## src/rtl/rns_conv_ctrl.sv

```systemverilog
// Multi-cycle integer <-> RNS converter for moduli {256, 129}.
// Forward conversion folds bits MSB-first into a mod-129 remainder; reverse uses CRT with six modular doublings.
module rns_conv_ctrl #(
  parameter int DATA_W    = 16,
  parameter bit CHECK_RES = 1'b1
) (
  input  logic              clk,
  input  logic              reset,
  input  logic              req_valid,
  output logic              req_ready,
  input  logic              req_op,
  input  logic [DATA_W-1:0] req_din,
  output logic              resp_valid,
  input  logic              resp_ready,
  output logic [DATA_W-1:0] resp_dout,
  output logic              resp_err,
  output logic              busy
);

  typedef enum logic [2:0] {
    IDLE     = 3'd0,
    B2R      = 3'd1,
    R2B_PREP = 3'd2,
    R2B_DBL  = 3'd3,
    DONE     = 3'd4
  } state_t;

  state_t            state_r, state_s;
  logic [3:0]        cnt_r, cnt_s;
  logic [DATA_W-1:0] din_r, din_s;
  logic [7:0]        acc_r, acc_s;
  logic [DATA_W-1:0] dout_s;
  logic              err_s;
  logic              valid_s;
  logic [8:0]        t_s;
  logic [7:0]        a_s;
  logic [8:0]        d_s;

  // Conditional subtract of 129 from a value known to be below 258.
  function automatic logic [7:0] red129(input logic [8:0] t);
    logic [8:0] s;
    s = t - 9'd129;
    if (t >= 9'd129) begin
      red129 = s[7:0];
    end else begin
      red129 = t[7:0];
    end
  endfunction

  // State register, datapath registers and registered outputs.
  always_ff @(posedge clk) begin
    if (reset) begin
      state_r    <= IDLE;
      cnt_r      <= 4'd0;
      din_r      <= '0;
      acc_r      <= 8'd0;
      resp_dout  <= '0;
      resp_err   <= 1'b0;
      resp_valid <= 1'b0;
      busy       <= 1'b0;
      req_ready  <= 1'b1;
    end else begin
      state_r    <= state_s;
      cnt_r      <= cnt_s;
      din_r      <= din_s;
      acc_r      <= acc_s;
      resp_dout  <= dout_s;
      resp_err   <= err_s;
      resp_valid <= valid_s;
      busy       <= (state_s != IDLE);
      req_ready  <= (state_s == IDLE);
    end
  end

  // Next-state and datapath; acc holds the mod-129 remainder (B2R) or the CRT digit k (R2B).
  always_comb begin
    state_s = state_r;
    cnt_s   = cnt_r;
    din_s   = din_r;
    acc_s   = acc_r;
    dout_s  = resp_dout;
    err_s   = resp_err;
    valid_s = resp_valid;
    t_s     = 9'd0;
    a_s     = 8'd0;
    d_s     = 9'd0;
    case (state_r)
      IDLE: begin
        if (req_valid) begin
          din_s = req_din;
          acc_s = 8'd0;
          if (!req_op) begin
            state_s = B2R;
            cnt_s   = 4'(DATA_W - 1);
          end else if (CHECK_RES && (req_din[7:0] > 8'd128)) begin
            state_s = DONE;
            dout_s  = '0;
            err_s   = 1'b1;
            valid_s = 1'b1;
          end else begin
            state_s = R2B_PREP;
          end
        end else begin
          state_s = IDLE;
        end
      end
      B2R: begin
        t_s   = {acc_r, 1'b0} + {8'd0, din_r[cnt_r]};
        acc_s = red129(t_s);
        cnt_s = cnt_r - 4'd1;
        if (cnt_r == 4'd0) begin
          state_s = DONE;
          dout_s  = {din_r[7:0], acc_s};
          err_s   = CHECK_RES && (din_r >= 16'd33024);
          valid_s = 1'b1;
        end else begin
          state_s = B2R;
        end
      end
      R2B_PREP: begin
        // d = (r129 - r256 mod 129) mod 129, then k = d * 64 mod 129 by doubling.
        a_s = red129({1'b0, din_r[15:8]});
        if (din_r[7:0] >= a_s) begin
          d_s = {1'b0, din_r[7:0]} - {1'b0, a_s};
        end else begin
          d_s = {1'b0, din_r[7:0]} + 9'd129 - {1'b0, a_s};
        end
        acc_s   = d_s[7:0];
        cnt_s   = 4'd5;
        state_s = R2B_DBL;
      end
      R2B_DBL: begin
        acc_s = red129({acc_r, 1'b0});
        cnt_s = cnt_r - 4'd1;
        if (cnt_r == 4'd0) begin
          state_s = DONE;
          dout_s  = {acc_s, din_r[15:8]};
          err_s   = 1'b0;
          valid_s = 1'b1;
        end else begin
          state_s = R2B_DBL;
        end
      end
      DONE: begin
        if (resp_ready) begin
          state_s = IDLE;
          valid_s = 1'b0;
        end else begin
          state_s = DONE;
        end
      end
      default: begin
        state_s = IDLE;
        valid_s = 1'b0;
      end
    endcase
  end

endmodule
```

## config.mk

```make
export PLATFORM = asap7
export DESIGN_NAME = rns_conv_ctrl
export DESIGN_NICKNAME = d
export VERILOG_FILES = /design/src/rtl/rns_conv_ctrl.sv
export SDC_FILE = /design/constraint.sdc
export NUM_CORES = 1
export LEC_CHECK = 0
export BUFFER_PORTS_ARGS = -buffer_cell BUFx4_ASAP7_75t_R
export CAP_MARGIN = 20
export CELL_PAD_IN_SITES_DETAIL_PLACEMENT = 0
export CELL_PAD_IN_SITES_GLOBAL_PLACEMENT = 1
export CORE_AREA = 2 2 14.3 14.5
export CORNER = WC
export DETAILED_ROUTE_END_ITERATION = 7
export DIE_AREA = 0 0 16.3 16.5
export PLACE_DENSITY_LB_ADDON = 0.25
export SYNTH_ARGS = -nofsm -noshare
export SYNTH_HDL_FRONTEND = slang
export SYNTH_SLANG_ARGS = --single-unit
```

## constraint.sdc

```tcl
# times in ps, capacitances in fF
create_clock -name clk -period 710 [get_ports clk]
set_clock_uncertainty 15 [all_clocks]
set_input_delay 177.5 -clock clk [delete_from_list [all_inputs] [get_ports clk]]
set_output_delay 177.5 -clock clk [all_outputs]
set_load 2 [all_outputs]
```

==> results of run 1 <==
==> kinds of logic (layout without fill, tap and decap cells) <==
kind of cell	Yosys count	count (layout)	share of synthesized area (%)
compound gates	190	190	36.5
simple gates	132	132	20.8
buf+inv	123	154	11.9
flops	51	51	23.3
xor+xnor	18	18	4.55
fa+ha+maj	9	9	2.88
==> power by group through the flow <==
stage	sequential, mW	combinational, mW	clock [mW]
4_1_cts	0.0996	0.209	0.0367
3_3_place_gp	0.103	0.208	0
2_1_floorplan	0.0975	0.185	0
5_1_grt	0.101	0.225	0.0385
6_report	0.0994	0.215	0.0362
3_5_place_dp	0.103	0.208	0
==> layout make-up <==
| class | count | area share (%) |
|---|---|---|
| clock buffers | 6 | 0.833 |
| clock inverters | 2 | 0.562 |
| inverters | 65 | 4.10 |
| multi-input cells | 349 | 59.0 |
| flip-flops and latches | 51 | 21.2 |
| well taps | 90 | 3.75 |
| repair buffers | 81 | 10.5 |
==> layout by cell type, fill, tap and decap left out, drive strengths merged, types with 5 or more instances in the layout <==
| cell | count |
|---|---|
| OA211 | 53 |
| DFFHQN | 51 |
| AO21 | 41 |
| XOR2 | 6 |
| NAND3 | 13 |
| OA21 | 22 |
| NOR2 | 13 |
| BUF | 87 |
| AOI211 | 24 |
| FA | 9 |
| NAND2 | 31 |
| AND4 | 6 |
| AND2 | 17 |
| XNOR2 | 12 |
| OR4 | 10 |
| OR2 | 6 |
| AND3 | 19 |
| INV | 66 |
| OR3 | 12 |
| AO32 | 5 |
| AOI21 | 16 |
| OAI21 | 12 |
==> state kept, by name (all words and copies together), names as in the netlist <==
register / flops
req_ready: 1
busy: 1
din_r: 16
cnt_r: 4
resp_dout: 16
acc_r: 8
resp_valid: 1
resp_err: 1
state_r: 3
==> critical path, delay by kind of cell, from the launching register on <==
kind            cells  cell delay (ps)
buf+inv             2               70
flops               1               87
fa+ha+maj           1               98
simple gates        4              212
compound gates      5              220
==> layer usage <==
layer | vias to the layer above | GRT usage, %
M6 | 0 | 0
M3 | 241 | 14.5
M5 | 0 | 1.07
M2 | 2707 | 14.8
M7 | - | 0
M4 | 32 | 2.24
M1 | 1871 | -
==> path summary, 6_finish.rpt <==
check	start	slack, ps	endpoint	cells past startpoint
setup / recovery	din_r[10]$_SDFFE_PP0P_	9	acc_r[6]$_SDFFE_PP0P_	12
hold / removal	resp_dout[0]$_SDFFE_PP0P_	71	resp_dout[0]$_SDFFE_PP0P_	1
setup reg to reg	din_r[10]$_SDFFE_PP0P_	9	acc_r[6]$_SDFFE_PP0P_	12
hold reg to reg	resp_dout[0]$_SDFFE_PP0P_	71	resp_dout[0]$_SDFFE_PP0P_	1
==> timing repair <==
| action | in CTS | in global routing |
|---|---|---|
| pin swaps | 0 | 6 |
| hold endpoints to repair | 0 | 0 |
| setup buffers | 1 | 10 |
| setup endpoints to repair | 1 | 4 |
| resized for setup | 0 | 9 |
==> summary.md, run 1 <==
Among all flip-flop cells after synthesis, the most frequent one is DFFHQNx1_ASAP7_75t_R. Detailed routing placed a total of 757 µm of wire on M3. TritonCTS built the clock tree. Top routing layer in use: M5. The H-tree depth came out at 2.

The die covers 269 µm². The average footprint of a synthesized cell was 0.122 µm². Once placement completed, the tool counted placed cells totaling 625. The worst setup path is of the reg2reg kind.

For the number of nets in the layout, the log shows 583. The logs give 0 for the number of max-cap violations and 0 for the number of buffers inserted for hold repair after clock tree synthesis. In this run the count of I/O pins placed on the die edge is 41. The fraction of synthesized cell area taken by the top area cell type was 23.3%; the portion of total power attributed to sequential cells was 28.4%.

By count the netlist is led by INVx1_ASAP7_75t_R, OA211x2_ASAP7_75t_R, DFFHQNx1_ASAP7_75t_R. Data on the critical path arrives at its endpoint at 775 ps. After the first detailed-routing iteration, the DRC count stood at 114. For the number of diodes, the log shows 0.

The final critical path takes up 98.8% of the cycle. Summed over all nets, wire length on M4 after detailed routing comes to 129 µm. After filler insertion, the fill cell instance count of the layout stands at 807. The maximum fanout count along the critical path is 5. The number of input and output port buffers inserted came out at 40. The proportion of synthesized chip area in sequential cells is 23.3%, and the layout cell share with drive strength beyond 1 is 40.3%. STA puts the critical path data required time at 784 ps. The worst setup path is captured at a flop.

The internal portion of the total power is 0.205 mW. The number of warnings reported in the yosys synthesis log was 1; the weighted congestion at the end of routability-driven global placement was 0.572. The share of the core filled with cells in the final layout was 47.2%. The first global-routing pass estimated 2330 µm of wire.

After global routing the overflow that remains totals 0. Summed over all cells, the static leakage comes to 790 nW. The detailed-routing iteration count for the pre-antenna-repair pass was 4. The core area is 148 µm². The multi-input combinational cells in the finished layout cover a total of 41.3 µm². Across all layers, the routed design uses 4851 vias. After clock tree synthesis, the clock-pin slew on the worst setup and hold paths is 49 ps.

The half-perimeter wire length of the detailed placement result is 1220 µm. The cell count after synthesis is 523. On the worst path, the slowest cell contributes a delay of 98 ps.

Measured against its own limit, the worst slew margin works out to 15.7%. The initial utilization of the core area, before any placement, comes to 43.0%. The run gives 0 as the number of pins exceeding their max-slew limit in the final report. The die is 16.3 µm wide.

Measured along the y axis, the die boundary spans 16.5 µm. After synthesis, the netlist uses 40 different library cells. Wires add up to 1490 µm.

In this run the remaining antenna-violating nets after routing total 0. Counting every sink on the clock net gives 51. In this run the cell area of the synthesized design comes to 63.7 µm². In this run switching power makes up 41.2% of total power.

For this run, design rule violations remaining after detail routing come to 0. The run finished with clean final reports. The placed instances occupy a cell area of 68.0 µm². The maximum count of clock buffers along a single path was 2; the mean routed wirelength per cell was 2.32 µm.

The leading cell type by number of instances after synthesis was INVx1_ASAP7_75t_R. Based on the critical path, the design can be clocked at up to 1.43 GHz. For the share of power burned in the clock network, the log shows 10.3%.

Synthesis produced a netlist with a net count of 553. STA classifies the critical path startpoint as a flop. The number of endpoints with negative hold slack in the final report is 0. Number of non-filler instances in the completed layout: 644. In this run the power spent charging and discharging nets is 0.144 mW.

The combinational power share is 61.3%. After synthesis, the cell types taking the most area are DFFHQNx1_ASAP7_75t_R, OA211x2_ASAP7_75t_R, AOI211x1_ASAP7_75t_R. The final count of negative-setup-slack endpoints was 0; the placement-stage worst setup slack was 0.315 ps. The tools report the buffer type at the clock tree root as BUFx4_ASAP7_75t_R. The summed area of non-filler cells in the final layout was 70.0 µm²; the via density per instance was 7.53.

The tools report the wire length on M2 as 585 µm. The cell that appears most often on the critical path is OA211x2_ASAP7_75t_R. The leading area contributor after synthesis was DFFHQNx1_ASAP7_75t_R.

Power comes to 0.350 mW. Registers take 14.9 µm². The areal power density over the cells is 5000 nW/µm².

The via count of the first global-routing pass was 4463; the area growth from synthesis to final layout was 9.81%. The signal on the critical path passes through AND4x2 -> BUFx6f -> AND5x2 -> AOI211x1 -> FAx1 -> INVx1 -> NAND2x1 -> OR4x1 -> OA211x2 -> OA211x2 -> OA211x2 -> OA21x2. Setup repair after global routing could not meet its margin everywhere. Hold is met by 71.3 ps. Setup total negative slack on the finished layout was measured at 0 ps.

The floorplan has 45 rows. In this run the worst hold path is classified as reg2reg. At the pin with the least slew margin, the transition time is 270 ps.

The highest-delay cell along the critical path is FAx1_ASAP7_75t_R. The clock reaches the later pin of the worst-skew pair after 90 ps. For this run, asynchronously set or reset flops after synthesis account for 0%. The minimum clock period after layout works out to 701 ps. The synthesized design contains 51 register bits. After layout, the worst setup slack is 8.75 ps. The total global routing track utilization came out at 6.78%.

Across the VDD grid, the largest voltage drop is 1.17 mV. The logs give 5 for the number of buffers created by CTS and 28 for the maximum number of pins on one net before global-route repair.
(Power assumes the default switching activity.)
==> run 2, diff against run 1 <==
- clock period: 710 -> 588 ps (I/O delays scaled with it)
==> summary.md, run 2 (same netlist as run 1, synthesis figures left out) <==
The logs give 0 for the number of max-cap violations and 0 for the final routed DRC violation total. For this run the aggregate overflow at the end of global routing stands at 0. For the die footprint, the log shows 269 µm². Entering global routing, the biggest net connects 25 pins. The initial utilization of the core area, before any placement, comes to 43.0%.

The via count of the first global-routing pass is 4748. CTS placed an instance of BUFx4_ASAP7_75t_R at the clock tree root. The worst setup path is of the reg2reg kind. The initialized floorplan defines 45 standard-cell rows. The worst setup path is launched from a flop.

The global-route wire length before repair was 2420 µm. The flow ran to the end, but the final reports show violations. The weighted congestion at the end of routability-driven global placement came out at 0.576. The number of sinks on the clock net was 51.

Layout cell share with drive strength beyond 1: 47.7%. The half-perimeter wire length of the detailed placement result came out at 1300 µm. The via density per instance is 7.17.

For the number of pins exceeding their max-slew limit in the final report, the log shows 0. The run gives 0 as the number of endpoints with negative hold slack in the final report. Leaving out fill and tap cells, the most frequent cell in the layout is BUFx2_ASAP7_75t_R.

The routed layout has 5113 vias. The post-route clock period utilization works out to 114%. The library cells used most frequently in the layout, excluding fill and tap cells, are BUFx2_ASAP7_75t_R, INVx1_ASAP7_75t_R, OA211x2_ASAP7_75t_R. The smallest clock period supported by the final layout is computed as 671 ps. The floorplan step defined a core boundary enclosing 148 µm². The vertical die dimension came out at 16.5 µm. After detailed routing, the average wire length per cell comes to 2.18 µm. The summed area of non-filler cells in the final layout is 75.5 µm².

The total I/O pin count was 41; the cell depth of the worst flop-to-flop path was 12. The leakage component of the power was 889 nW. Wire segments on M4 add up to 128 µm in the final route. Total wire length: 1560 µm. The peak ir drop on the vdd network was 1.37 mV; the H-tree depth was 2. The pin slew with the least headroom to its limit is 172 ps, and the total global routing track utilization is 7.02%.

Counting along the longest clock path gives a buffer depth of 2. From synthesis to final layout, the design area changed by 18.4%. Of all nets on the critical path, the largest fanout is 7. The total length of routed M3 wires was 803 µm.

Setup repair after global routing could not meet its margin everywhere. The path type of the worst min-delay path was reg2reg. At the worst endpoint, the arrival time is 744 ps. TritonCTS created 5 clock buffers. The clock slew at the register clock pins of the worst setup and hold paths works out to 48 ps. The largest registers in the layout are din_r: 16 flops, resp_dout: 16 flops, acc_r: 8 flops. The first detailed-routing pass took 3 iterations. The detail route stage leaves a number of antenna-violating nets equal to 0. TritonCTS built the clock tree.

STA puts the critical path data required time at 661 ps. The tools report the overall power consumption as 0.451 mW. Setup violations remaining at the end of the flow were counted as 8.

Measured along the x axis, the die boundary spans 16.3 µm. The placement-stage worst setup slack was -104 ps; the worst-case setup margin in the final layout was -83.4 ps. The final reports fail on negative setup slack.

Number of diodes: 0. Derived from the worst setup path, the maximum achievable clock frequency is 1.49 GHz. The wire length on M2 was 598 µm. The initial detailed-routing violation count is 116, and the count of cells along the worst hold path is 1. The placed instances occupy a cell area of 73.3 µm².

Input and output buffers added on the ports amount to 40. The areal power density over the cells works out to 5970 nW/µm². The final layout contains 652 nets.

The worst setup path is captured at a flop. The worst pin sits at a relative slew slack of 46.1%. For the worst-skew pair, the clock arrives at the later sink with an insertion delay of 89 ps.
==> run 2: final cells by class <==
type                    instances  area (µm²)
fillers                       769        72.8
multi-input cells             349        41.5
flip-flops and latches         51        14.9
clock inverters                 2       0.394
inverters                      65        2.89
clock buffers                   6       0.583
well taps                      90        2.62
repair buffers                150        12.6
==> run 2: layer usage <==
layer  share of wire, %  vias to the layer above  track usage (%)
M1                    -                     2007                -
M2                   38                     2831             15.3
M3                   52                      242             15.0
M4                  8.2                       33             2.21
M5                  1.5                        0             1.19
M6                    0                        0                0
M7                    0                        -                0
==> run 2: final timing paths <==
kind / from / end / slack, ps
worst max-delay path: din_r[8]$_SDFFE_PP0P_ / acc_r[1]$_SDFFE_PP0P_ / -83
worst min-delay path: resp_dout[14]$_SDFFE_PP0P_ / resp_dout[14]$_SDFFE_PP0P_ / 71
worst max register to register: din_r[8]$_SDFFE_PP0P_ / acc_r[1]$_SDFFE_PP0P_ / -83
worst min register to register: resp_dout[14]$_SDFFE_PP0P_ / resp_dout[14]$_SDFFE_PP0P_ / 71
==> run 2: what timing repair did <==
| action | 4_1_cts | 5_1_grt |
|---|---|---|
| pin swaps | 11 | 4 |
| setup endpoints to repair | 8 | 10 |
| hold buffers | 0 | 0 |
| resized for setup | 9 | 5 |
| setup buffers | 7 | 4 |
| hold endpoints to repair | 0 | 0 |
| cloned | 0 | 0 |
==> run 2: where the power goes <==
group	total, mW	switching, mW	internal [mW]
Clock	0.0437	0.0286	0.0151
Sequential	0.114	0.0105	0.103
Combinational	0.293	0.143	0.150
==> run 2: stage by stage <==
| stage | setup TNS (ps) | util (%) | hold WS [ps] | cells |
|---|---|---|---|---|
| 3_3_place_gp | -606 | 49.4 | 71.2 | 694 |
| 3_5_place_dp | -674 | 49.4 | 70.8 | 694 |
| 4_1_cts | -612 | 50.6 | 71.6 | 709 |
| 5_1_grt | -771 | 50.9 | 73.5 | 713 |
| 2_1_floorplan | -1053 | - | 67.5 | 523 |
| 6_report | -603 | 50.9 | 71.2 | 713 |
==> run 2: worst max-delay path, cell delays in order (launching register included) <==
cell	delay (ps)
DFFHQNx1_ASAP7_75t_R	88
AND4x2_ASAP7_75t_R	73
BUFx6f_ASAP7_75t_R	36
AOI211x1_ASAP7_75t_R	29
OR2x2_ASAP7_75t_R	48
FAx1_ASAP7_75t_R	54
INVx1_ASAP7_75t_R	24
OR4x2_ASAP7_75t_R	70
BUFx3_ASAP7_75t_R	39
AO211x2_ASAP7_75t_R	55
AO21x1_ASAP7_75t_R	37
OA211x2_ASAP7_75t_R	52
OA211x2_ASAP7_75t_R	49
==> run 3, diff against run 2 <==
- SKIP_CTS_REPAIR_TIMING: unset -> 1
==> summary.md, run 3 (same netlist as run 1, synthesis figures left out) <==
The type of destination of the critical path was a flop. The clock slew at the register clock pins of the worst setup and hold paths works out to 48 ps. Headroom to the max-slew limit came out at 44.7%. Setup violations remaining at the end of the flow were counted as 8. TritonCTS built the clock tree. In the final layout, the registers with the most flip-flops are din_r: 16 flops, resp_dout: 16 flops, acc_r: 8 flops. The critical path goes through AND4x2 -> BUFx3 -> AND5x2 -> AOI211x1 -> FAx1 -> INVx1 -> NAND2x1 -> OR4x1 -> OA211x2 -> OA211x2 -> OA211x2 -> OA21x2. Setup repair after global routing could not meet its margin everywhere.

The die is 16.5 µm tall. The number of endpoints with negative hold slack in the final report was 0; the leakage component of the power was 884 nW. The starting density of the core is 43.0%, and the weighted congestion at the end of routability-driven global placement is 0.576. The number of pins exceeding their max-slew limit in the final report was 0; the placement-stage worst setup slack was -104 ps. Once detail routing completed, the nets flagged for antenna violations numbered 0.

Counting the fill cells in the layout gives 767. The detailed-routing iteration count for the pre-antenna-repair pass is 4, and the total overflow reported by the global router is 0. In the final design database the tool counted 649 nets. After detailed routing, the total wire length is 1560 µm. The number of diodes is 0. The path type of the worst min-delay path was reg2reg. The run gives 41 as the total I/O pin count. In the layout the commonest cells are BUFx2_ASAP7_75t_R, INVx1_ASAP7_75t_R, OA211x2_ASAP7_75t_R.

The maximum count of clock buffers along a single path is 2. The critical path in this run is classified as reg2reg. The total global routing track utilization is 6.99%, and the areal power density over the cells is 5980 nW/µm².

Adding up every negative setup slack in the final design gives -593 ps. The final critical path takes up 118% of the cycle. The number of max-cap violations is 0. The number of vias in the routed layout came out at 5157. The tools report the global-route wire length before repair as 2410 µm. Of all nets on the critical path, the largest fanout is 5. By instance count, the cell type seen most on the critical path is OA211x2_ASAP7_75t_R.

After legalization and detailed placement, the total HPWL measured 1300 µm. STA classifies the critical path startpoint as a flop. Hold timing on the final database bottoms out at a slack of 71.2 ps. CTS saw 51 sinks.

The via count of the first global-routing pass is 4695. Leaving out fill and tap cells, the most frequent cell in the layout is BUFx2_ASAP7_75t_R. For the core area, the log shows 148 µm². The floorplan has 45 rows. The mean routed wirelength per cell is 2.20 µm, and the number of buffers created by CTS is 5.

The worst-case setup margin in the final layout came out at -106 ps. The H-tree was split into 2 levels. Data on the critical path is required at its endpoint by 664 ps.

Entering global routing, the biggest net connects 25 pins. Together, buffers and inverters on the worst path number 2. The run finished, with violations left. The worst path arrival time is 770 ps, and the die footprint is 269 µm². In the final layout, the share of cells above drive strength 1 is 47.1%. For the pin with the worst max-slew slack, the measured transition is 177 ps. The die outline width is 16.3 µm, and the initial detailed-routing violation count is 104. In this design, the stage delay of the slowest critical-path cell is 97 ps.

The tools report the peak ir drop on the vdd network as 1.37 mV. The minimum clock period after layout was 694 ps. Buffers placed on the I/O ports in this run total 40. Highest-delay cell along the critical path: FAx1_ASAP7_75t_R. The final reports fail on negative setup slack.

Kind of cell adding the most delay to the critical path: compound AO/OA/AOI/OAI gates. The area growth from synthesis to final layout was 18.0%; the achievable frequency was 1.44 GHz. The root buffer cell chosen for the clock tree is BUFx4_ASAP7_75t_R. The final routed DRC violation total was 0. The clock latency at the later pin of the worst-skew pair was 89 ps; the via density per instance was 7.26.
-- run 3: worst paths after layout --
check | start | endpoint | slack (ps) | cells after the start
worst max-delay path | din_r[8]$_SDFFE_PP0P_ | acc_r[6]$_SDFFE_PP0P_ | -106 | 12
worst min-delay path | resp_dout[10]$_SDFFE_PP0P_ | resp_dout[10]$_SDFFE_PP0P_ | 71 | 1
worst min register to register | resp_dout[10]$_SDFFE_PP0P_ | resp_dout[10]$_SDFFE_PP0P_ | 71 | 1
worst max register to register | din_r[8]$_SDFFE_PP0P_ | acc_r[6]$_SDFFE_PP0P_ | -106 | 12
-- run 3: power breakdown --
part / internal, mW / total, mW / switching (mW)
clock: 0.0151 / 0.0433 / 0.0282
combinational: 0.149 / 0.292 / 0.143
sequential: 0.103 / 0.114 / 0.0106
total: 0.267 / 0.450 / 0.181
-- run 3: metal layers --
layer  wire, µm  GRT usage, %
M5           24          1.19
M7            0             0
M6            0             0
M3          807          14.9
M2          605          15.3
M4          122          2.21
-- run 3: layout make-up --
class                           instances  area, µm²  share of cell area, %
Clock buffer                            6      0.583                  0.775
Clock inverter                          2      0.394                  0.523
Tap cell                               90       2.62                   3.49
Sequential cell                        51       14.9                   19.8
Inverter                               65       2.89                   3.84
Timing Repair Buffer                  147       12.3                   16.4
Multi-Input combinational cell        349       41.5                   55.2
-- run 3: stage by stage --
step	utilization, %	cell area [µm²]	std cells	power (mW)
6_report	50.7	75.2	710	0.450
5_1_grt	50.7	75.2	710	0.467
4_1_cts	50.1	74.2	702	0.444
3_5_place_dp	49.4	73.3	694	0.402
3_3_place_gp	49.4	73.3	694	0.400
2_1_floorplan	-	63.9	523	0.341
-- run 3: worst reg2reg max path, delay by kind of cell (launching register included) --
kind | cells | stage delay [ps]
AND/OR/NAND/NOR | 4 | 206
flip-flops | 1 | 88
AO/OA/AOI/OAI | 5 | 221
adder cells (fa/ha/maj) | 1 | 98
buffers and inverters | 2 | 71
